This design was run with a modified .lib file in place of the original IHP SG13G2 PDK's. Gate delays, capacitances and power were changed (see the excerpt below), so these are not the results of the original IHP SG13G2. The PDK's .lef, .gds and wire RC files are unchanged.

==> src/rtl/fetch_ctrl_if.sv <==
// fetch_ctrl_if
// Instruction-memory request/response bus between the fetch sequencer and
// the instruction memory.
//   imem_req   : request strobe, held high by the master until imem_ready
//   imem_addr  : fetch address, stable while imem_req is high
//   imem_ready : response strobe, completes the request in the same cycle
//   imem_data  : instruction word, valid while imem_ready is high
// Modports: master = fetch sequencer side, slave = memory side.

interface fetch_ctrl_if #(
    parameter int WIDTH = 16
);
    logic             imem_req;
    logic [WIDTH-1:0] imem_addr;
    logic             imem_ready;
    logic [WIDTH-1:0] imem_data;

    modport master (
        output imem_req,
        output imem_addr,
        input  imem_ready,
        input  imem_data
    );

    modport slave (
        input  imem_req,
        input  imem_addr,
        output imem_ready,
        output imem_data
    );
endinterface

==> src/rtl/fetch_ctrl.sv <==
// fetch_ctrl
// Instruction-fetch sequencer for the 16-bit processor. Issues instruction
// memory requests at the PC, advances the PC by 2 per accepted instruction,
// applies branch/jump redirects, freezes on HALT, and presents fetched
// instructions to the IF/ID boundary through a one-entry output slot backed
// by a one-entry skid.
// Ports:
//   clk, rst         : clock, synchronous active-high reset
//   imem             : instruction-memory bus (master side)
//   i_stall          : decode cannot accept; output slot holds
//   i_redirect       : taken branch/jump resolved downstream
//   i_redirect_pc    : redirect target (bit 0 forced to 0)
//   o_pc             : address of the next instruction to fetch
//   o_if_instr       : fetched instruction in the output slot
//   o_if_pc_plus2    : address of o_if_instr plus 2
//   o_if_valid       : output slot holds a valid instruction
//   o_halted         : high while in HALT

module fetch_ctrl #(
    parameter int               WIDTH       = 16,
    parameter logic [WIDTH-1:0] RESET_PC    = '0,
    parameter logic [3:0]       HALT_OPCODE = 4'hF
) (
    input  logic             clk,
    input  logic             rst,
    fetch_ctrl_if.master     imem,
    input  logic             i_stall,
    input  logic             i_redirect,
    input  logic [WIDTH-1:0] i_redirect_pc,
    output logic [WIDTH-1:0] o_pc,
    output logic [WIDTH-1:0] o_if_instr,
    output logic [WIDTH-1:0] o_if_pc_plus2,
    output logic             o_if_valid,
    output logic             o_halted
);

    typedef enum logic [2:0] {
        S_BOOT,
        S_FETCH,
        S_WAIT,
        S_DRAIN,
        S_HALT
    } state_t;

    state_t           r_state;
    state_t           w_next_state;

    logic [WIDTH-1:0] r_pc;
    logic [WIDTH-1:0] r_addr;
    logic [WIDTH-1:0] r_slot_instr;
    logic [WIDTH-1:0] r_slot_pc_plus2;
    logic             r_slot_valid;
    logic [WIDTH-1:0] r_skid_instr;
    logic [WIDTH-1:0] r_skid_pc_plus2;
    logic             r_skid_valid;

    logic             w_slot_open;
    logic             w_fetch_req;
    logic             w_req;
    logic [WIDTH-1:0] w_addr;
    logic [WIDTH-1:0] w_fetch_plus2;
    logic [WIDTH-1:0] w_redirect_target;
    logic             w_accept;
    logic             w_is_halt;

    // The slot can take a new word if it is empty or being consumed now.
    assign w_slot_open = !r_slot_valid || !i_stall;

    // A new request starts only from FETCH, with room downstream and no
    // redirect this cycle; WAIT and DRAIN keep the outstanding one alive.
    assign w_fetch_req = (r_state == S_FETCH) && w_slot_open && !r_skid_valid && !i_redirect;
    assign w_req       = w_fetch_req || (r_state == S_WAIT) || (r_state == S_DRAIN);

    // r_addr freezes the address of an outstanding request so DRAIN keeps
    // the old address even after a redirect has moved the PC.
    assign w_addr        = (r_state == S_FETCH) ? r_pc : r_addr;
    assign w_fetch_plus2 = w_addr + WIDTH'(2);

    assign w_redirect_target = i_redirect_pc & ~{{(WIDTH-1){1'b0}}, 1'b1};

    // A response is kept only for live requests; DRAIN and redirected
    // responses are dropped on the floor.
    assign w_accept  = imem.imem_ready && !i_redirect && (w_fetch_req || (r_state == S_WAIT));
    assign w_is_halt = (imem.imem_data[WIDTH-1 -: 4] == HALT_OPCODE);

    assign imem.imem_req  = w_req;
    assign imem.imem_addr = w_addr;

    assign o_pc          = r_pc;
    assign o_if_instr    = r_slot_instr;
    assign o_if_pc_plus2 = r_slot_pc_plus2;
    assign o_if_valid    = r_slot_valid;
    assign o_halted      = (r_state == S_HALT);

    // Next-state logic for the fetch sequencer.
    always_comb begin
        w_next_state = r_state;
        case (r_state)
            S_BOOT: begin
                w_next_state = S_FETCH;
            end
            S_FETCH: begin
                if (w_accept && w_is_halt) begin
                    w_next_state = S_HALT;
                end else if (w_fetch_req && !imem.imem_ready) begin
                    w_next_state = S_WAIT;
                end
            end
            S_WAIT: begin
                if (i_redirect) begin
                    w_next_state = imem.imem_ready ? S_FETCH : S_DRAIN;
                end else if (imem.imem_ready) begin
                    w_next_state = w_is_halt ? S_HALT : S_FETCH;
                end
            end
            S_DRAIN: begin
                if (imem.imem_ready) begin
                    w_next_state = S_FETCH;
                end
            end
            S_HALT: begin
                if (i_redirect) begin
                    w_next_state = S_FETCH;
                end
            end
            default: begin
                w_next_state = S_BOOT;
            end
        endcase
    end

    // State, PC, held request address, output slot and skid entry.
    always_ff @(posedge clk) begin
        if (rst) begin
            r_state         <= S_BOOT;
            r_pc            <= RESET_PC;
            r_addr          <= RESET_PC;
            r_slot_instr    <= '0;
            r_slot_pc_plus2 <= '0;
            r_slot_valid    <= 1'b0;
            r_skid_instr    <= '0;
            r_skid_pc_plus2 <= '0;
            r_skid_valid    <= 1'b0;
        end else begin
            r_state <= w_next_state;

            if (r_state == S_FETCH) begin
                r_addr <= r_pc;
            end

            // Redirect wins over everything; a HALT word leaves the PC
            // pointing at itself.
            if (i_redirect) begin
                r_pc <= w_redirect_target;
            end else if (w_accept && !w_is_halt) begin
                r_pc <= w_fetch_plus2;
            end

            if (i_redirect) begin
                r_slot_valid <= 1'b0;
                r_skid_valid <= 1'b0;
            end else if (w_accept) begin
                // A word arriving while decode holds a full slot parks in
                // the skid until decode releases the slot.
                if (w_slot_open) begin
                    r_slot_instr    <= imem.imem_data;
                    r_slot_pc_plus2 <= w_fetch_plus2;
                    r_slot_valid    <= 1'b1;
                end else begin
                    r_skid_instr    <= imem.imem_data;
                    r_skid_pc_plus2 <= w_fetch_plus2;
                    r_skid_valid    <= 1'b1;
                end
            end else if (!i_stall) begin
                if (r_skid_valid) begin
                    r_slot_instr    <= r_skid_instr;
                    r_slot_pc_plus2 <= r_skid_pc_plus2;
                    r_slot_valid    <= 1'b1;
                    r_skid_valid    <= 1'b0;
                end else begin
                    r_slot_valid <= 1'b0;
                end
            end
        end
    end

endmodule
==> src/flat_wrapper.sv <==
// flat-port wrapper written by rule: the top's interface ports become plain ports
module fetch_ctrl_flat 
#(
    parameter int               WIDTH       = 16,
    parameter logic [WIDTH-1:0] RESET_PC    = '0,
    parameter logic [3:0]       HALT_OPCODE = 4'hF
)
  (clk, rst, i_stall, i_redirect, i_redirect_pc, o_pc, o_if_instr, o_if_pc_plus2, o_if_valid, o_halted, imem_imem_req, imem_imem_addr, imem_imem_ready, imem_imem_data);
  fetch_ctrl_if #(.WIDTH(WIDTH)) imem_i ();
  input  logic clk;
  input  logic rst;
  input  logic i_stall;
  input  logic i_redirect;
  input  logic [WIDTH-1:0] i_redirect_pc;
  output logic [WIDTH-1:0] o_pc;
  output logic [WIDTH-1:0] o_if_instr;
  output logic [WIDTH-1:0] o_if_pc_plus2;
  output logic o_if_valid;
  output logic o_halted;
  output wire logic [$bits(imem_i.imem_req)-1:0] imem_imem_req;
  output wire logic [$bits(imem_i.imem_addr)-1:0] imem_imem_addr;
  input wire logic [$bits(imem_i.imem_ready)-1:0] imem_imem_ready;
  input wire logic [$bits(imem_i.imem_data)-1:0] imem_imem_data;
  assign imem_imem_req = imem_i.imem_req;
  assign imem_imem_addr = imem_i.imem_addr;
  assign imem_i.imem_ready = imem_imem_ready;
  assign imem_i.imem_data = imem_imem_data;
  fetch_ctrl #(.WIDTH(WIDTH), .RESET_PC(RESET_PC), .HALT_OPCODE(HALT_OPCODE)) u_core (.clk(clk), .rst(rst), .imem(imem_i), .i_stall(i_stall), .i_redirect(i_redirect), .i_redirect_pc(i_redirect_pc), .o_pc(o_pc), .o_if_instr(o_if_instr), .o_if_pc_plus2(o_if_pc_plus2), .o_if_valid(o_if_valid), .o_halted(o_halted));
endmodule
==> config.mk <==
export PLATFORM = ihp-sg13g2
export DESIGN_NAME = fetch_ctrl_flat
export DESIGN_NICKNAME = d
export VERILOG_FILES = /design/src/rtl/fetch_ctrl_if.sv /design/src/rtl/fetch_ctrl.sv /design/src/flat_wrapper.sv
export SDC_FILE = /design/constraint.sdc
export NUM_CORES = 1
export LEC_CHECK = 0
export BUFFER_PORTS_ARGS = -buffer_cell sg13g2_buf_2
export CAP_MARGIN = 20
export CORE_MARGIN = 22
export CORE_UTILIZATION = 61
export DETAILED_ROUTE_END_ITERATION = 7
export LIB_FILES = /design/modified/sg13g2_stdcell_typ_1p20V_25C.lib
export MAX_ROUTING_LAYER = Metal4
export PLACE_DENSITY = 0.92
export SYNTH_ARGS = -nofsm -noshare
export SYNTH_HDL_FRONTEND = slang
export SYNTH_SLANG_ARGS = --single-unit
==> constraint.sdc <==
create_clock -name clk -period 2.6 [get_ports clk]
set_input_delay 0.26 -clock clk [delete_from_list [all_inputs] [get_ports clk]]
set_output_delay 0.26 -clock clk [all_outputs]
set_load 0.02 [all_outputs]
==> ihp-sg13g2_excerpts/config.mk <==
# From ihp-sg13g2/config.mk (excerpt)
# The design's config.mk overrides what is set with ?=.
export DONT_USE_CELLS += \
sg13g2_lgcp_1 \
sg13g2_sighold \
sg13g2_slgcp_1 \
sg13g2_dfrbp_2
export MIN_ROUTING_LAYER    ?= Metal2
export MAX_ROUTING_LAYER    ?= Metal5
==> ihp-sg13g2_excerpts/tech.lef <==
# From ihp-sg13g2/lef/sg13g2_tech.lef (excerpt)
LAYER Metal2
  TYPE ROUTING ;
  DIRECTION VERTICAL ;
  PITCH 0.48 ;
  WIDTH 0.20 ;
END Metal2
LAYER Metal3
  TYPE ROUTING ;
  DIRECTION HORIZONTAL ;
  PITCH 0.42 ;
  WIDTH 0.20 ;
END Metal3
LAYER Metal4
  TYPE ROUTING ;
  DIRECTION VERTICAL ;
  PITCH 0.48 ;
  WIDTH 0.20 ;
END Metal4
LAYER Metal5
  TYPE ROUTING ;
  DIRECTION HORIZONTAL ;
  PITCH 0.42 ;
  WIDTH 0.20 ;
END Metal5
# From ihp-sg13g2/lef/sg13g2_stdcell.lef (excerpt)
SITE CoreSite
  CLASS CORE ;
  SIZE 0.48 BY 3.78 ;
END CoreSite
==> ihp-sg13g2_excerpts/setRC.tcl <==
# From ihp-sg13g2/setRC.tcl (excerpt)
# kohm/um and pF/um, for estimates until the routed wires are extracted.
set_layer_rc -layer Metal2 -resistance 2.53519E-03 -capacitance 1.69121E-04
set_layer_rc -layer Metal3 -resistance 1.54329E-03 -capacitance 1.82832E-04
set_layer_rc -layer Metal4 -resistance 6.31424E-04 -capacitance 1.66454E-04
set_layer_rc -layer Metal5 -resistance 6.84051E-04 -capacitance 8.57431E-05
set_wire_rc -signal -resistance 2.07259E-03 -capacitance 1.73072E-04
set_wire_rc -clock -resistance 2.48603E-03 -capacitance 1.44812E-04
==> ihp-sg13g2_excerpts/modified/cells.lib <==
/* modified .lib (not the original values) */
/* Excerpt of the modified library that the flow read. It holds, for a selection of cell families,
   the type with the most instances after synthesis (run 1). Some cells of the worst setup path
   after synthesis (run 1) are included. Delay tables are given for some arcs of that path, cut to
   the rows and columns near its slews and loads. Where several tables fit an arc's edges, the
   slowest sets its delay; tables that set no delay on this path are left out. Further tables are
   examples, with their first few index points only. Everything else is left out. */
/* /design/modified/sg13g2_stdcell_typ_1p20V_25C.lib (modified) */
library (sg13g2_stdcell_typ_1p20V_25C) {
  delay_model : table_lookup;
  capacitive_load_unit (1,pf);
  leakage_power_unit : "1pW";
  time_unit : "1ns";
  voltage_unit : "1V";
  nom_voltage : 1.2;
  power_lut_template (POWER_7x7ds1) {
    variable_1 : input_transition_time;
    variable_2 : total_output_net_capacitance;
  }
  lu_table_template (TIMING_DELAY_7x7ds1) {
    variable_1 : input_net_transition;
    variable_2 : total_output_net_capacitance;
  }
  power_lut_template (passive_POWER_7x1ds1) {
    variable_1 : input_transition_time;
  }
  cell (sg13g2_a21oi_1) {
    area : 9.072;
    cell_leakage_power : 159.123;
    pin (Y) {
      direction : "output";
      function : "!((A1*A2)+B1)";
      max_capacitance : 0.3;
    }
    pin (A1) {
      direction : "input";
      capacitance : 0.00434004;
      rise_capacitance : 0.00429972;
      fall_capacitance : 0.00438036;
    }
    pin (A2) {
      direction : "input";
      capacitance : 0.00439127;
      rise_capacitance : 0.00445798;
      fall_capacitance : 0.00432455;
    }
    pin (B1) {
      direction : "input";
      capacitance : 0.00414474;
      rise_capacitance : 0.00424627;
      fall_capacitance : 0.00404322;
    }
  }
  cell (sg13g2_a221oi_1) {
    area : 14.5152;
    pin (Y) {
      direction : "output";
      function : "!((A1*A2)+(B1*B2)+C1)";
      max_capacitance : 0.3;
      timing () {
        related_pin : "A2";
        timing_sense : negative_unate;
        timing_type : combinational;
        when : "(A1 * B1 * !B2 * !C1)";
        cell_rise (TIMING_DELAY_7x7ds1) {
          index_1 ("0.0186, 0.0966");
          index_2 ("0.001, 0.0234");
          values ( \
            "0.0854071, 0.229161", \
            "0.107199, 0.251858" \
          );
        }
      }
    }
    pin (A1) {
      direction : "input";
      capacitance : 0.00427183;
      rise_capacitance : 0.0042354;
      fall_capacitance : 0.00430826;
    }
    pin (A2) {
      direction : "input";
      capacitance : 0.00432356;
      rise_capacitance : 0.00439309;
      fall_capacitance : 0.00425403;
    }
    pin (B1) {
      direction : "input";
      capacitance : 0.00421132;
      rise_capacitance : 0.00419934;
      fall_capacitance : 0.0042233;
    }
    pin (B2) {
      direction : "input";
      capacitance : 0.00434965;
      rise_capacitance : 0.00444276;
      fall_capacitance : 0.00425655;
    }
    pin (C1) {
      direction : "input";
      capacitance : 0.0041125;
      rise_capacitance : 0.00422405;
      fall_capacitance : 0.00400094;
    }
  }
  cell (sg13g2_and2_1) {
    area : 9.072;
    cell_leakage_power : 284.853;
    pin (X) {
      direction : "output";
      function : "(A*B)";
      max_capacitance : 0.3;
    }
    pin (A) {
      direction : "input";
      capacitance : 0.00320363;
      rise_capacitance : 0.00320591;
      fall_capacitance : 0.00320133;
    }
    pin (B) {
      direction : "input";
      capacitance : 0.00319551;
      rise_capacitance : 0.00326277;
      fall_capacitance : 0.00312825;
    }
  }
  cell (sg13g2_and4_2) {
    area : 16.3296;
    pin (X) {
      direction : "output";
      function : "(A*B*C*D)";
      max_capacitance : 0.6;
      timing () {
        related_pin : "D";
        timing_sense : positive_unate;
        timing_type : combinational;
        cell_rise (TIMING_DELAY_7x7ds1) {
          index_1 ("0.0186, 0.0966, 0.174");
          index_2 ("0.001, 0.0468");
          values ( \
            "0.109193, 0.173512", \
            "0.12779, 0.192351", \
            "0.141903, 0.206983" \
          );
        }
      }
    }
    pin (A) {
      direction : "input";
      capacitance : 0.00299082;
      rise_capacitance : 0.00297984;
      fall_capacitance : 0.00300182;
    }
    pin (B) {
      direction : "input";
      capacitance : 0.00314065;
      rise_capacitance : 0.00318997;
      fall_capacitance : 0.00309135;
    }
    pin (C) {
      direction : "input";
      capacitance : 0.00313789;
      rise_capacitance : 0.00319888;
      fall_capacitance : 0.00307691;
    }
    pin (D) {
      direction : "input";
      capacitance : 0.00314635;
      rise_capacitance : 0.00321919;
      fall_capacitance : 0.00307351;
    }
  }
  cell (sg13g2_buf_1) {
    area : 7.2576;
    cell_leakage_power : 148.928;
    pin (X) {
      direction : "output";
      function : "A";
      max_capacitance : 0.3;
    }
    pin (A) {
      direction : "input";
      capacitance : 0.00226339;
      rise_capacitance : 0.00229273;
      fall_capacitance : 0.00223405;
    }
  }
  cell (sg13g2_buf_8) {
    area : 23.5872;
    pin (X) {
      direction : "output";
      function : "A";
      max_capacitance : 2.4;
      timing () {
        related_pin : "A";
        timing_sense : positive_unate;
        timing_type : combinational;
        cell_rise (TIMING_DELAY_7x7ds1) {
          index_1 ("0.0186, 0.0966");
          index_2 ("0.001, 0.1872");
          values ( \
            "0.0318461, 0.0733653", \
            "0.0533967, 0.0955861" \
          );
        }
      }
    }
    pin (A) {
      direction : "input";
      capacitance : 0.00856578;
      rise_capacitance : 0.00870885;
      fall_capacitance : 0.00842272;
    }
  }
  cell (sg13g2_dfrbpq_1) {
    area : 48.9888;
    cell_leakage_power : 643.25;
    pin (Q) {
      direction : "output";
      function : "IQ";
      max_capacitance : 0.3;
      timing () {
        related_pin : "CLK";
        timing_sense : non_unate;
        timing_type : rising_edge;
        cell_rise (TIMING_DELAY_7x7ds1) {
          index_1 ("0.0186, 0.0966");
          index_2 ("0.001, 0.0234, 0.039");
          values ( \
            "0.112545, 0.15952, 0.190708", \
            "0.139596, 0.186985, 0.218256" \
          );
        }
      }
    }
    pin (CLK) {
      direction : "input";
      capacitance : 0.00354519;
      rise_capacitance : 0.00380077;
      fall_capacitance : 0.00324701;
      internal_power () {
        rise_power (passive_POWER_7x1ds1) {
          index_1 ("0.0186, 0.0966, 0.174");
          values ( \
            "0.0186691, 0.0180162, 0.0180609" \
          );
        }
      }
    }
    pin (D) {
      direction : "input";
      capacitance : 0.00181711;
      rise_capacitance : 0.0018042;
      fall_capacitance : 0.00183004;
    }
    pin (RESET_B) {
      direction : "input";
      capacitance : 0.00651092;
      rise_capacitance : 0.00652364;
      fall_capacitance : 0.00650033;
    }
    ff (IQ,IQN) {
      clear : "RESET_B'";
      clocked_on : "CLK";
      next_state : "D";
    }
  }
  cell (sg13g2_inv_1) {
    area : 5.4432;
    cell_leakage_power : 110.886;
    pin (Y) {
      direction : "output";
      function : "!(A)";
      max_capacitance : 0.3;
      timing () {
        related_pin : "A";
        timing_sense : negative_unate;
        timing_type : combinational;
        cell_rise (TIMING_DELAY_7x7ds1) {
          index_1 ("0.0186, 0.0966");
          index_2 ("0.001, 0.0234, 0.039");
          values ( \
            "0.0113106, 0.0466933, 0.0704754", \
            "0.0219084, 0.0700585, 0.0947881" \
          );
        }
      }
    }
    pin (A) {
      direction : "input";
      capacitance : 0.00349829;
      rise_capacitance : 0.00356142;
      fall_capacitance : 0.00343517;
    }
  }
  cell (sg13g2_mux2_1) {
    area : 18.144;
    cell_leakage_power : 436.02;
    pin (X) {
      direction : "output";
      function : "(!S*A0)+(S*A1)";
      max_capacitance : 0.3;
      timing () {
        related_pin : "A0";
        timing_sense : positive_unate;
        timing_type : combinational;
        cell_rise (TIMING_DELAY_7x7ds1) {
          index_1 ("0.0186, 0.0966, 0.174");
          index_2 ("0.001, 0.0234, 0.039");
          values ( \
            "0.0699862, 0.132546, 0.171869", \
            "0.101446, 0.1643, 0.203709", \
            "0.122854, 0.1865, 0.226035" \
          );
        }
      }
      internal_power () {
        related_pin : "S";
        rise_power (POWER_7x7ds1) {
          index_1 ("0.0186, 0.0966, 0.174");
          index_2 ("0.001, 0.0234");
          values ( \
            "0.0137059, 0.0142806", \
            "0.013568, 0.0141136", \
            "0.0135209, 0.0139595" \
          );
        }
      }
    }
    pin (A0) {
      direction : "input";
      capacitance : 0.00389277;
      rise_capacitance : 0.00395221;
      fall_capacitance : 0.00383331;
    }
    pin (A1) {
      direction : "input";
      capacitance : 0.00403845;
      rise_capacitance : 0.00409766;
      fall_capacitance : 0.00397925;
    }
    pin (S) {
      direction : "input";
      capacitance : 0.00707043;
      rise_capacitance : 0.00713523;
      fall_capacitance : 0.00700564;
    }
  }
  cell (sg13g2_nand2_1) {
    area : 7.2576;
    cell_leakage_power : 98.3072;
    pin (Y) {
      direction : "output";
      function : "!(A*B)";
      max_capacitance : 0.3;
      timing () {
        related_pin : "A";
        timing_sense : negative_unate;
        timing_type : combinational;
        cell_rise (TIMING_DELAY_7x7ds1) {
          index_1 ("0.0186, 0.0966");
          index_2 ("0.001, 0.0234, 0.039");
          values ( \
            "0.0199918, 0.0764371, 0.114484", \
            "0.0384609, 0.113971, 0.153376" \
          );
        }
      }
      internal_power () {
        related_pin : "B";
        rise_power (POWER_7x7ds1) {
          index_1 ("0.0186, 0.0966");
          index_2 ("0.001, 0.0234");
          values ( \
            "0.00285804, 0.00307421", \
            "0.00263453, 0.00287476" \
          );
        }
      }
    }
    pin (A) {
      direction : "input";
      capacitance : 0.00430004;
      rise_capacitance : 0.00436218;
      fall_capacitance : 0.00423789;
    }
    pin (B) {
      direction : "input";
      capacitance : 0.0044374;
      rise_capacitance : 0.00461308;
      fall_capacitance : 0.0042617;
    }
  }
  cell (sg13g2_nor2_1) {
    area : 7.2576;
    cell_leakage_power : 104.484;
    pin (Y) {
      direction : "output";
      function : "!(A+B)";
      max_capacitance : 0.3;
      timing () {
        related_pin : "A";
        timing_sense : negative_unate;
        timing_type : combinational;
        cell_rise (TIMING_DELAY_7x7ds1) {
          index_1 ("0.0186, 0.0966");
          index_2 ("0.001, 0.0234, 0.039");
          values ( \
            "0.0230713, 0.0951044, 0.144483", \
            "0.0360858, 0.112222, 0.161767" \
          );
        }
      }
    }
    pin (A) {
      direction : "input";
      capacitance : 0.00307109;
      rise_capacitance : 0.0030423;
      fall_capacitance : 0.00309987;
    }
    pin (B) {
      direction : "input";
      capacitance : 0.00294825;
      rise_capacitance : 0.0030227;
      fall_capacitance : 0.00287379;
    }
  }
  cell (sg13g2_o21ai_1) {
    area : 9.072;
    cell_leakage_power : 239.35;
    pin (Y) {
      direction : "output";
      function : "!((A1+A2)*B1)";
      max_capacitance : 0.3;
      timing () {
        related_pin : "A1";
        timing_sense : negative_unate;
        timing_type : combinational;
        cell_rise (TIMING_DELAY_7x7ds1) {
          index_1 ("0.0186, 0.0966, 0.174");
          index_2 ("0.001, 0.0234, 0.039");
          values ( \
            "0.0401049, 0.134176, 0.19859", \
            "0.057209, 0.153619, 0.218203", \
            "0.0683304, 0.170259, 0.235079" \
          );
        }
      }
    }
    pin (A1) {
      direction : "input";
      capacitance : 0.00438302;
      rise_capacitance : 0.00450343;
      fall_capacitance : 0.0042626;
    }
    pin (A2) {
      direction : "input";
      capacitance : 0.00434278;
      rise_capacitance : 0.0045858;
      fall_capacitance : 0.00409976;
    }
    pin (B1) {
      direction : "input";
      capacitance : 0.00417252;
      rise_capacitance : 0.00428951;
      fall_capacitance : 0.00405553;
    }
  }
  cell (sg13g2_or2_1) {
    area : 9.072;
    cell_leakage_power : 166.598;
    pin (X) {
      direction : "output";
      function : "(A+B)";
      max_capacitance : 0.3;
    }
    pin (A) {
      direction : "input";
      capacitance : 0.00362906;
      rise_capacitance : 0.00361517;
      fall_capacitance : 0.00364294;
    }
    pin (B) {
      direction : "input";
      capacitance : 0.00337677;
      rise_capacitance : 0.00345297;
      fall_capacitance : 0.00330055;
    }
  }
  cell (sg13g2_or4_1) {
    area : 14.5152;
    pin (X) {
      direction : "output";
      function : "(A+B+C+D)";
      max_capacitance : 0.3;
      timing () {
        related_pin : "C";
        timing_sense : positive_unate;
        timing_type : combinational;
        cell_fall (TIMING_DELAY_7x7ds1) {
          index_1 ("0.0966, 0.174, 0.3294");
          index_2 ("0.001, 0.0234, 0.039");
          values ( \
            "0.149655, 0.217732, 0.250199", \
            "0.16632, 0.235063, 0.26757", \
            "0.192838, 0.263906, 0.296933" \
          );
        }
      }
    }
    pin (A) {
      direction : "input";
      capacitance : 0.00380414;
      rise_capacitance : 0.0038235;
      fall_capacitance : 0.00378478;
    }
    pin (B) {
      direction : "input";
      capacitance : 0.00367081;
      rise_capacitance : 0.00372241;
      fall_capacitance : 0.00361923;
    }
    pin (C) {
      direction : "input";
      capacitance : 0.00362265;
      rise_capacitance : 0.00369759;
      fall_capacitance : 0.00354773;
    }
    pin (D) {
      direction : "input";
      capacitance : 0.00350197;
      rise_capacitance : 0.00365526;
      fall_capacitance : 0.00334867;
    }
  }
  cell (sg13g2_tiehi) {
    area : 7.2576;
    cell_leakage_power : 63.8727;
    pin (L_HI) {
      direction : "output";
      function : "1";
    }
  }
  cell (sg13g2_xnor2_1) {
    area : 14.5152;
    cell_leakage_power : 315.523;
    pin (Y) {
      direction : "output";
      function : "!(A^B)";
      max_capacitance : 0.3;
      timing () {
        related_pin : "A";
        timing_sense : non_unate;
        timing_type : combinational;
        cell_rise (TIMING_DELAY_7x7ds1) {
          index_1 ("0.0186, 0.0966, 0.174");
          index_2 ("0.001, 0.0234");
          values ( \
            "0.0326377, 0.111849", \
            "0.0491627, 0.13115", \
            "0.0594283, 0.14782" \
          );
        }
      }
    }
    pin (A) {
      direction : "input";
      capacitance : 0.00826403;
      rise_capacitance : 0.00831282;
      fall_capacitance : 0.00821524;
    }
    pin (B) {
      direction : "input";
      capacitance : 0.00747982;
      rise_capacitance : 0.00751113;
      fall_capacitance : 0.0074485;
    }
  }
}
Results with the modified .lib:
# The excerpt's cells in the synthesized netlist (run 1)
[synth_cell_usage]
columns = ["cell_type", "count", "total_area_um2"]
rows = [
  ["dfrbpq_1", 101, 4947.9],
  ["nand2_1", 75, 544.3],
  ["nor2_1", 71, 515.3],
  ["a21oi_1", 50, 453.6],
  ["mux2_1", 36, 653.2],
  ["o21ai_1", 36, 326.6],
  ["buf_1", 29, 210.5],
  ["and2_1", 23, 208.7],
  ["xnor2_1", 14, 203.2],
  ["inv_1", 12, 65.3],
  ["buf_8", 8, 188.7],
  ["or2_1", 7, 63.5],
  ["a221oi_1", 6, 87.1],
  ["and4_2", 2, 32.7],
  ["or4_1", 2, 29.0],
  ["tiehi", 1, 7.3],
  ["other types (23)", 158, 1672.1],
  ["total", 631, 10208.8],
]

# Worst setup path after synthesis (run 1), arc by arc
# Ideal clock, no wire load.
[synth_launch]
kind = "reg2reg"
launch_clk_at_ns = 0.0000
[synth_arcs]
columns = ["cell_type", "arc", "edge_in_out", "input_slew_ns", "output_load_pF", "cell_delay_ns", "t_out_ns"]
rows = [
  ["dfrbpq_1", "CLK->Q", "rise->rise", 0.0000, 0.0287, 0.1636, 0.1636],
  ["buf_8", "A->X", "rise->rise", 0.0896, 0.0244, 0.0568, 0.2203],
  ["and4_1", "C->X", "rise->rise", 0.0164, 0.0087, 0.1063, 0.3266],
  ["buf_8", "A->X", "rise->rise", 0.0402, 0.0200, 0.0420, 0.3687],
  ["and4_2", "D->X", "rise->rise", 0.0140, 0.0167, 0.1301, 0.4988],
  ["a22oi_1", "A2->Y", "rise->fall", 0.0449, 0.0251, 0.1172, 0.6159],
  ["or4_1", "C->X", "fall->fall", 0.1198, 0.0085, 0.1775, 0.7935],
  ["a221oi_1", "A2->Y", "fall->rise", 0.0469, 0.0034, 0.1091, 0.9026],
  ["or2_1", "B->X", "rise->rise", 0.0824, 0.0018, 0.0644, 0.9669],
]
[synth_path_end]
arrival_ns = 0.9669
t_required_ns = 2.5176
slack_ns = 1.5507

Results with the modified .lib:
==> results.md, run 1 <==
- The setup-violating endpoint count in the final report is 0.
- The cts-stage hold buffer count is 0.
- Clock-pin slew was measured on the worst setup and hold paths at 0.02 ns.
- The number of antenna cells inserted is 0.
- The required time at the worst-slack endpoint is approximately 2.3 ns.
- The sum of routed wire length over all layers is 21900 um.
- OpenSTA, run right after detailed placement, puts the worst setup slack at 1.18 ns.
- Adding up every negative setup slack in the final design gives 0 ns.
- The number of I/O pins is ~100.
- The commonest non-fill, non-tap cell in the layout is sg13g2_buf_2.
- The smallest setup slack after layout is approximately 1.1 ns.
- In this run the tool buffered the top-level ports with between 100 and 150 buffer cells.
- Once the clock tree was built, the setup fixing pass inserted 0 buffers.
- The share of total power consumed by net switching is approximately 13%.
- Across the run, the number of max-cap violations was 0.
- The number of antenna violations at the first check in global routing is 0.
- Data on the critical path arrives at its endpoint at ~1.2 ns.
- For this run, the detailed router's first-pass iteration total came to 5.
- The horizontal die dimension is approximately 170 um.
- The via total after detailed routing is between 5000 and 6000.
- For this run, the number of Yosys warnings is 1.
- The number of global-route vias before repair is 5138.
- Headroom to the max-slew limit came out at between 70 and 80%.
- The maximum frequency from static timing analysis is approximately 670 MHz.
- The maximum vdd drop is just over 8 mV.
- The die area is approximately 0.03 mm^2.
- The synthesized design devotes to its leading area cell type between 40% and 50% of total area.
- The remaining antenna violation count after routing is 0.
- After filler insertion, the fill cell instance count of the layout stands at approximately 720.
- For this run, the post-layout net count is roughly 890.
- The cell with the largest stage delay on the worst path is sg13g2_nand2_1.
- The total power divided by cell area is 420 mW/mm^2.
- The sequential standard cell area is roughly 0.005 mm^2.
- The final cycle utilization of the critical path is 57.4%.
- Dividing the detail-routed via count by the number of cells gives between 6 and 7.
- The register bit count reported by yosys is approximately 100.
- The shortest period the worst path allows is 1.49 ns.
- At the end of routability-driven placement, the weighted congestion stood at 0.701.
- The max-fanout violation count is 1.
- The type of element launching the critical path is a flop.
- The maximum level of the CTS H-tree is 4.
- The worst hold path depth is 2.
- The checks that failed: max-fanout violations.
- The fraction of the yosys area taken by sequential cells is roughly half.
- After the first detailed-routing iteration, the DRC count stood at 268.
- The share of final-layout standard cells stronger than drive strength 1 is 17.0%.
- The type of destination of the critical path is a primary output.
- The worst-case clock buffer depth is 2.
- Global routing finished with a remaining overflow of 0.
- The core region is around 0.017 mm^2.
- The netlist uses 39 different library cells.
- The count of final hold-check violations is 0.
- The HPWL after detailed placement is between 15000 and 20000 um.
- The count of unresolved DRC violations after routing is 0.
- The largest fanout on the critical path is 7.
- The overall fraction of global-route tracks in use is approximately 14%.
- The combinational cell fraction of total power is under 10%.
- The start-to-end type of the worst setup path is reg -> out.
- Entering global routing, the biggest net connects 17 pins.
- The run finished, with violations left.
- Clock tree synthesis inserted a total of 17 buffers.
- A synthesized cell averages between 15 and 20 um^2.
- The first global-routing pass estimated around 35000 um of wire.
- The height of the die is around 170 um.
- In this run the static leakage power is around 430 nW.
- At the later pin of the worst-skew pair, clock insertion delay measures around 0.18 ns.
- The cell accounting for the most synthesized area is sg13g2_dfrbpq_1.
- Synthesis produced 631 cells.
- The starting density of the core is between 60% and 70%.
- The number of tap cells added at floorplan is 0.
- The area added between synthesis and finish is 19.4%.
- In this design, the stage delay of the slowest critical-path cell is approximately 0.25 ns.
- The floorplan row count is 34.
- The library cells used most frequently in the layout, excluding fill and tap cells, are sg13g2_buf_2 (102), sg13g2_dfrbpq_1 (101), sg13g2_tiehi (101).
- The number of gates resized after CTS was 0.
- The depth of the most critical reg-to-reg path is 7.
- The average wire per cell in the routed design is between 20 and 30 um.
- TritonCTS built the clock tree.
- The tree is rooted in a sg13g2_buf_4.
- Ranked by total cell area, the synthesized netlist is headed by sg13g2_dfrbpq_1 (48%), sg13g2_mux2_1 (6.4%), sg13g2_nand2_1 (5.3%).
- The analysis attributes to net switching a power of about 0.65 mW.
- The cell area after synthesis is between 0.01 and 0.015 mm^2.
- The worst hold-check path type is reg -> reg.
- At the pin with the least slew margin, the transition time is 0.550 ns.
- Setup repair after global routing left no endpoint under its margin.
- Traced cell by cell, the critical path runs through nor2b_2 > nand2_1 > buf_1 > mux2_1 > buf_2.
- Clock skew on the completed layout was measured at 0.00613 ns.
- The number of slew-limit violations in the final report was 0.
- The clock group share of total power is approximately 22%.
- The design internal power is 4.47 mW.
- The number of sinks handled by clock tree synthesis is roughly 100.
- The multi-input gate area in the final layout is roughly 0.0046 mm^2.
- Registers are responsible for 71.5% of the overall power.
sequential cells by signal (all words and copies together), names as in the netlist, 3 cells and up:
register,flops
u_core.o_pc,16
u_core.r_state,3
u_core.o_if_pc_plus2,16
u_core.o_if_instr,16
u_core.r_skid_instr,16
u_core.r_addr,16
u_core.r_skid_pc_plus2,16
kinds of logic (layout without fill, tap and decap cells):
family,after synthesis,count (layout),synth area share (%)
xor+xnor,15,15,2.13
mux,37,37,6.59
simple gates,288,288,24.4
compound gates,122,122,11.9
buf+inv,67,193,6.45
other cells,1,101,0.0711
flops,101,101,48.5
worst paths after layout:
kind	start	end	slack, ns
max	u_core.r_state[0]	imem_imem_addr[1]	1.11
min	u_core.o_if_instr[0]	u_core.o_if_instr[0]	0.20
max reg2reg	u_core.r_state[0]	u_core.o_pc[2]	1.28
min reg2reg	u_core.o_if_instr[0]	u_core.o_if_instr[0]	0.20
cells in the mapped netlist:
| master | number |
|---|---|
| sg13g2_buf_8 | 8 |
| sg13g2_tiehi | 1 |
| sg13g2_nor2b_1 | 13 |
| sg13g2_buf_4 | 6 |
| sg13g2_xnor2_1 | 14 |
| sg13g2_and2_1 | 23 |
| sg13g2_a221oi_1 | 6 |
| sg13g2_nand2b_1 | 9 |
| sg13g2_nor3_1 | 35 |
| sg13g2_and3_1 | 4 |
| sg13g2_mux2_2 | 1 |
| sg13g2_or3_1 | 1 |
| sg13g2_mux2_1 | 36 |
| sg13g2_or2_1 | 7 |
| sg13g2_nand3_1 | 22 |
| sg13g2_and4_1 | 3 |
| sg13g2_nand2b_2 | 3 |
| sg13g2_buf_1 | 29 |
| sg13g2_nand2_1 | 75 |
| sg13g2_dfrbpq_1 | 101 |
| sg13g2_nand4_1 | 4 |
| sg13g2_nor2b_2 | 1 |
| sg13g2_buf_2 | 11 |
| sg13g2_inv_2 | 1 |
| sg13g2_a22oi_1 | 21 |
| sg13g2_nor3_2 | 1 |
| sg13g2_nand3b_1 | 3 |
| sg13g2_or3_2 | 2 |
| sg13g2_o21ai_1 | 36 |
| sg13g2_nor4_1 | 6 |
| sg13g2_a21oi_2 | 4 |
| sg13g2_and4_2 | 2 |
| sg13g2_nor4_2 | 1 |
| sg13g2_nor2_1 | 71 |
| sg13g2_a21oi_1 | 50 |
| sg13g2_a21o_1 | 5 |
| sg13g2_or4_1 | 2 |
| sg13g2_inv_1 | 12 |
| sg13g2_xor2_1 | 1 |
metal layers:
metal / routed length, um / up-vias / track usage [%] / share of wire [%]
Metal5: 0 / - / - / 0
Metal2: 11200 / 2347 / 25.9 / 51
Metal1: - / 2587 / - / -
Metal4: 1090 / 0 / 0.255 / 5.0
Metal3: 9560 / 221 / 14.8 / 44
final cells by class:
type                    count  area share, %
tie cells                 101           6.01
flip-flops and latches    101           40.6
clock buffers              28           4.53
multi-input cells         462           37.7
inverters                  13          0.595
repair buffers            152           10.6
stage by stage:
| stage | utilization [%] | cells | instance area (um^2) | hold slack [ns] | total power, mW |
|---|---|---|---|---|---|
| 2_1_floorplan | - | 731 | 10900 | 0.187 | 3.91 |
| 3_3_place_gp | 70.1 | 829 | 11600 | 0.192 | 3.98 |
| 3_5_place_dp | 70.1 | 829 | 11600 | 0.193 | 4.00 |
| 4_1_cts | 73.5 | 857 | 12200 | 0.190 | 5.13 |
| 5_1_grt | 73.5 | 857 | 12200 | 0.180 | 5.21 |
| 6_report | 73.5 | 857 | 12200 | 0.197 | 5.12 |
worst max-delay path, delay by kind of cell, from the launching register on:
kind | cells | cell delay, ns
buffers and inverters | 2 | 0.23
multiplexers | 1 | 0.24
flip-flops | 1 | 0.17
AND/OR/NAND/NOR | 2 | 0.39
power by group through the flow:
stage	combinational (mW)	clock, mW	sequential, mW
3_3_place_gp	0.301	0	3.68
6_report	0.315	1.15	3.66
2_1_floorplan	0.217	0	3.69
4_1_cts	0.311	1.16	3.66
3_5_place_dp	0.310	0	3.69
5_1_grt	0.339	1.21	3.66
No activity file was read; power rests on OpenSTA's default activity.
==> run 2, diff against run 1 <==
--- a/config.mk
+++ b/config.mk
@@ -8,11 +8,11 @@
 export BUFFER_PORTS_ARGS = -buffer_cell sg13g2_buf_2
 export CAP_MARGIN = 20
 export CORE_MARGIN = 22
-export CORE_UTILIZATION = 61
+export CORE_UTILIZATION = 57
 export DETAILED_ROUTE_END_ITERATION = 7
 export LIB_FILES = /design/modified/sg13g2_stdcell_typ_1p20V_25C.lib
 export MAX_ROUTING_LAYER = Metal4
-export PLACE_DENSITY = 0.92
+export PLACE_DENSITY = 0.87
 export SYNTH_ARGS = -nofsm -noshare
 export SYNTH_HDL_FRONTEND = slang
 export SYNTH_SLANG_ARGS = --single-unit
==> constraint.sdc (replaced) <==
create_clock -name clk -period 1.5 [get_ports clk]
set_input_delay 0.15 -clock clk [delete_from_list [all_inputs] [get_ports clk]]
set_output_delay 0.15 -clock clk [all_outputs]
set_load 0.02 [all_outputs]
Results with the modified .lib:
==> run 2 against run 1 <==
The flow still finishes with violations (max-fanout violations). Setup slack lost 0.91 ns. Via count shrank 0.87%. Critical endpoint is now imem_imem_addr[7]. Sequential share of layout area shrank 0.16 points. Register-to-register slack lost 0.99 ns. First-iteration DRC count grew 33%. Die area grew 5.2%. Largest power group unchanged. Sequential power grew 73%.
==> results.md, run 2 (same netlist as run 1, synthesis figures left out) <==
- The final cycle utilization of the critical path is between 80% and 90%.
- The maximum level of the CTS H-tree is 4.
- The horizontal die dimension is ~180 um.
- The count of nets left with antenna violations once routing finished came out at 0.
- In the final layout, the share of cells above drive strength 1 is between 15 and 20%.
- Global routing finished with a remaining overflow of 0.
- Global routing consumed, over all layers together, a little over an eighth of the routing resources.
- The number of global-route vias before repair is 5107.
- Setup violations remaining at the end of the flow were counted as 0.
- The max-capacitance violation count is 0.
- The max-fanout violation count came to 1.
- The average wire per cell in the routed design is approximately 26 um.
- The starting DRC count in detailed routing is 357.
- At the later pin of the worst-skew pair, clock insertion delay measures 0.18 ns.
- The pre-antenna-repair detailed-routing pass consisted of 4 iterations.
- Leaving out fill and tap cells, the most frequent cell in the layout is sg13g2_buf_2.
- Buffers added to address setup during post-CTS repair amount to 0.
- In this run the register-to-register setup slack is between 0.2 and 0.3 ns.
- The placer congestion estimate is 0.672.
- The maximum frequency from static timing analysis is 768 MHz.
- The number of antenna violations at the first check in global routing came to 0.
- In the routed design, unresolved DRC markers number 0.
- The static leakage is roughly 490 nW.
- The required time at the worst-slack endpoint is around 1.4 ns.
- The standard cell core area is 0.0177 mm^2.
- Once the floorplan was initialized, standard cells occupied between 50% and 60% of the core.
- After detailed routing, the number of vias per cell comes to slightly below 6.
- The floorplan row count is 35.
- The number of antenna cells inserted is 0.
- TritonCTS built the clock tree.
- The sum of routed wire length over all layers is between 20000 and 25000 um.
- The final reports fail on max-fanout violations.
- The clock skew after layout is roughly 0.0035 ns.
- The number of I/O pins is 104.
- The arrival time reported for the critical path endpoint is around 1.2 ns.
- The library cells used most frequently in the layout, excluding fill and tap cells, are sg13g2_buf_2 (105), sg13g2_dfrbpq_1 (101), sg13g2_tiehi (101).
- The net count reported at finish is between 800 and 900.
- The clock passes through at most 2 buffers.
- The height of the die is ~180 um.
- The total power divided by cell area is approximately 730 mW/mm^2.
- The reg-to-reg critical path startpoint is u_core.r_state[1].
- The actual transition at the worst max-transition pin is roughly 0.38 ns.
- The area growth from synthesis to layout is 19.9%.
- The setup TNS is 0 ns.
- The first-pass GRT wire length is about 35000 um.
- Clock tree synthesis selected as its root buffer the cell sg13g2_buf_4.
- Measured against its own limit, the worst slew margin works out to 84.9%.
- The number of placed cells counting well taps is 834.
- Once the clock tree was built, the resizer swapped 0 gates to a different size.
- In this run, CTS created clock tree buffers numbering 17.
- The worst setup path is of the reg -> out kind.
- The count of final hold-check violations is 0.
- The shortest period the worst path allows is roughly 1.3 ns.
- The largest fanout on the critical path is 7.
- The floorplan step defined a die boundary enclosing between 0.03 and 0.04 mm^2.
- The type of element launching the critical path is a flop.
- The type of destination of the critical path is a primary output.
- The critical path startpoint is u_core.r_state[0].
- The end of the critical path is imem_imem_addr[7].
- The number of sinks handled by clock tree synthesis is about 100.
- Entering global routing, the biggest net connects 17 pins.
- The detailed router placed 5110 vias in this run.
- The cts-stage hold buffer count is 0.
- Summed over all nets, the half-perimeter wirelength after detailed placement is between 15000 and 20000 um.
- The clock edge transition at the registers on the reported setup and hold paths is approximately 0.020 ns.
- Input and output buffers added on the ports amount to ~100.
- The number of slew-limit violations in the final report is 0.
- The run finished, with violations left.
- Measured in cells, the most critical reg-to-reg path has a length of 8.
- The number of tap cells added at floorplan is 0.
- The worst register-to-register path ends at u_core.o_if_instr[2].
- The worst hold-check path type is in -> reg.
- Setup repair after global routing left no endpoint under its margin.
- The maximum vdd drop is between 10 and 15 mV.
- The final instance count without filler cells is 862.
-- run 2: cell count changes in the layout (fill, tap and decap cells not counted), sizes merged --
cell	previous run	this run
buf	180	185
-- run 2: critical path, cell delays in order, from the launching register on --
cell             delay [ns]
sg13g2_dfrbpq_1        0.18
sg13g2_nor2b_2         0.15
sg13g2_nand2_1         0.17
sg13g2_buf_1           0.13
sg13g2_buf_1           0.12
sg13g2_mux2_1          0.16
sg13g2_buf_2           0.06
-- run 2: per-stage QoR --
stage	worst slack (ns)	instance area, um^2	util, %	total power, mW	hold slack (ns)
after CTS	0.198	12200	69.3	8.90	0.0632
after global placement	0.355	11700	66.2	6.91	0.192
after floorplan	0.451	10900	-	6.77	0.187
after global routing	0.134	12200	69.3	9.05	0.0576
after detailed placement	0.311	11700	66.2	6.93	0.194
final	0.197	12200	69.3	8.89	0.0746
-- run 2: worst min-delay path by stage --
stage / startpoint / end / slack, ns / cells past startpoint
final: rst / u_core.r_addr[15] / 0.07 / 2
after global routing: rst / u_core.r_addr[15] / 0.06 / 2
after CTS: rst / u_core.r_addr[15] / 0.06 / 2
after detailed placement: u_core.o_if_instr[6] / u_core.o_if_instr[6] / 0.19 / 2
after global placement: u_core.o_if_instr[4] / u_core.o_if_instr[4] / 0.19 / 2
after floorplan: u_core.r_skid_pc_plus2[2] / u_core.r_skid_pc_plus2[2] / 0.19 / 2
-- run 2: per-layer routing --
layer | wire length (um) | track usage [%]
Metal4 | 1240 | 0.450
Metal3 | 9510 | 14.3
Metal5 | 0 | -
Metal2 | 11500 | 25.2
-- run 2: area by class of cell --
class / instances / area (um^2)
Inverter: 13 / 72.6
Clock buffer: 28 / 552
Tie cell: 101 / 733
Multi-Input combinational cell: 462 / 4600
Timing Repair Buffer: 157 / 1340
Sequential cell: 101 / 4950
Fill cell: 819 / 5420
-- run 2: power breakdown --
group / internal [mW] / switching [mW] / total, mW
registers: 6.31 / 0.0400 / 6.35
logic: 0.226 / 0.326 / 0.552
clock network: 1.21 / 0.777 / 1.99
total: 7.75 / 1.14 / 8.89
==> run 3, diff against run 2 <==
--- a/config.mk
+++ b/config.mk
@@ -8,11 +8,11 @@
 export BUFFER_PORTS_ARGS = -buffer_cell sg13g2_buf_2
 export CAP_MARGIN = 20
 export CORE_MARGIN = 22
-export CORE_UTILIZATION = 57
+export CORE_UTILIZATION = 40
 export DETAILED_ROUTE_END_ITERATION = 7
 export LIB_FILES = /design/modified/sg13g2_stdcell_typ_1p20V_25C.lib
 export MAX_ROUTING_LAYER = Metal4
-export PLACE_DENSITY = 0.87
+export PLACE_DENSITY = 0.66
 export SYNTH_ARGS = -nofsm -noshare
 export SYNTH_HDL_FRONTEND = slang
 export SYNTH_SLANG_ARGS = --single-unit
Results with the modified .lib:
==> run 3 against run 2 <==
Final cell count increased by 0.58%. Non-clock buffer count rose by 5. Critical path type unchanged. Highest routed layer unchanged. Global-route usage fell by 3.5 points. Fmax grew 3.8%. The flow still finishes with violations (max-fanout violations).
==> results.md, run 3 (same netlist as run 1, synthesis figures left out) <==
- The routed via count divided by cell count is between 5 and 6.
- The die is 204 um tall.
- Summed over all cells, the static leakage comes to slightly below 1000 nW.
- In the layout the commonest cells are sg13g2_buf_2 (102), sg13g2_dfrbpq_1 (101), sg13g2_tiehi (101).
- After detailed routing, the total wire length is 21800 um.
- The maximum frequency from static timing analysis is approximately 800 MHz.
- The number of sinks handled by clock tree synthesis is ~100.
- The number of slew-limit violations in the final report is 0.
- The total power divided by cell area is 786 mW/mm^2.
- The first-pass GRT wire length is 33700 um.
- The worst hold-check path type is in -> reg.
- At the placement stage, the worst setup path has a slack of approximately 0.32 ns.
- STA classifies the critical path endpoint as a primary output.
- In this run the horizontal extent of the chip is 204 um.
- The number of tap cells added at floorplan is 0.
- The actual transition at the worst max-transition pin is between 0.3 and 0.4 ns.
- The starting density of the core is between 40 and 50%.
- The floorplan row count is 42.
- After clock tree synthesis, the clock-pin slew on the worst setup and hold paths is 0.02 ns.
- TritonCTS built the clock tree.
- The worst setup path is launched from a flop.
- After detailed routing, the average wire length per cell comes to about 25 um.
- The arrival time reported for the critical path endpoint is 1.11 ns.
- The post-detailed-placement half-perimeter wirelength is 17500 um.
- The smallest setup slack after layout is between 0.2 and 0.25 ns.
- The clock period could shrink to about 1.3 ns.
- The flow ran to the end, but the final reports show violations.
- The count of unresolved DRC violations after routing is 0.
- In this run the remaining antenna-violating nets after routing total 0.
- The start-to-end type of the worst setup path is reg -> out.
- The later pin in the worst-skew pair is clocked with a latency of around 0.16 ns.
- The checks that failed: max-fanout violations.
- The count of final hold-check violations came to 0.
- Global routing finished with a remaining overflow of 0.
- The share of final-layout standard cells stronger than drive strength 1 is between 10% and 20%.
- After the last flow step, the layout net total stands at slightly below 900.
- The number of gates resized after cts is 0.
- The detailed router placed 4804 vias in this run.
- Setup repair after global routing left no endpoint under its margin.
- Power comes to between 9 and 10 mW.
- In this run the worst path has a maximum fanout of 8.
- The number of clock buffers added by TritonCTS is 17.
- The number of antenna cells inserted is 0.
- The maximum vdd drop is between 7 and 8 mV.
- The first routing iteration left 164 violations.
- The tool flagged a number of max-cap violations equal to 0.
- Buffers placed on the I/O ports in this run total approximately 100.
- In this run, placement finished with an instance count of between 800 and 900.
- The setup TNS is 0 ns.
- In this run the clock root is driven by a sg13g2_buf_8.
- STA puts the critical path data required time at between 1 and 1.5 ns.
- The area added between synthesis and finish is 23.6%.
- The overall fraction of global-route tracks in use is about a tenth.
- The worst pin sits at a relative slew slack of a little under nine tenths.
- After floorplanning, the core was sized to cover roughly 0.025 mm^2.
- Setup violations remaining at the end of the flow were counted as 0.
- The number of global-route vias before repair is ~5000.
- The maximum number of pins on one net before global-route repair is 17.
- Buffers added to address setup during post-CTS repair amount to 0.
- The post-route core utilization is about half.
- The max-fanout violation count is 1.
- The first detailed-routing pass ran for 4 iterations.
- Pin placement for this block handled 104 I/O pins.
- The number of antenna violations at the first check in global routing came to 0.
- The die covers slightly above 0.04 mm^2.
- The commonest non-fill, non-tap cell in the layout is sg13g2_buf_2.
- The number of hold buffers added after CTS was 0.
- At the end of routability-driven placement, the weighted congestion stood at between 0.6 and 0.7.
- After layout, the worst path uses 83.7% of the clock period.
- The clock skew after layout is approximately 0.010 ns.
- The final instance count without filler cells is between 800 and 900.
- No sink is reached through more buffers than the 2 on the longest clock path.
- The maximum level of the CTS H-tree is 4.
-- run 3: area by class of cell --
type	instances	area, um^2
timing repair buffer	162	1360
clock buffer	28	909
fill	1486	12700
inverter	13	72.6
tie	101	733
multi-input combinational	462	4600
sequential	101	4950
-- run 3: stage by stage --
step	cell area (um^2)	hold WS [ns]
2_1_floorplan	10900	0.187
3_3_place_gp	11700	0.193
3_5_place_dp	11700	0.194
4_1_cts	12600	0.0928
5_1_grt	12600	0.0860
6_report	12600	0.102
-- run 3: where the power goes --
| part | internal [mW] | switching, mW |
|---|---|---|
| Sequential | 6.32 | 0.0389 |
| Combinational | 0.227 | 0.317 |
| Clock | 2.11 | 0.912 |
| Total | 8.65 | 1.27 |
-- run 3: path summary, 6_finish.rpt --
kind                           startpoint                       to  slack, ns  cells past startpoint
hold / removal                        rst        u_core.r_addr[12]       0.10                      2
hold reg to reg   u_core.o_if_pc_plus2[3]  u_core.o_if_pc_plus2[3]       0.20                      2
setup reg to reg        u_core.r_state[1]     u_core.o_if_instr[4]       0.32                      7
setup / recovery        u_core.r_state[2]        imem_imem_addr[0]       0.24                      8
-- run 3: critical path, stage by stage, from the launching register on --
cell,delay (ns)
sg13g2_dfrbpq_1,0.17
sg13g2_inv_2,0.03
sg13g2_buf_1,0.10
sg13g2_nand2_1,0.04
sg13g2_buf_1,0.13
sg13g2_buf_1,0.15
sg13g2_mux2_1,0.20
sg13g2_buf_1,0.07
sg13g2_buf_2,0.06
-- run 3: routing by layer --
layer | wire [um] | GRT usage [%]
Metal5 | 0 | -
Metal4 | 343 | 0
Metal3 | 10700 | 12.3
Metal2 | 10700 | 16.7
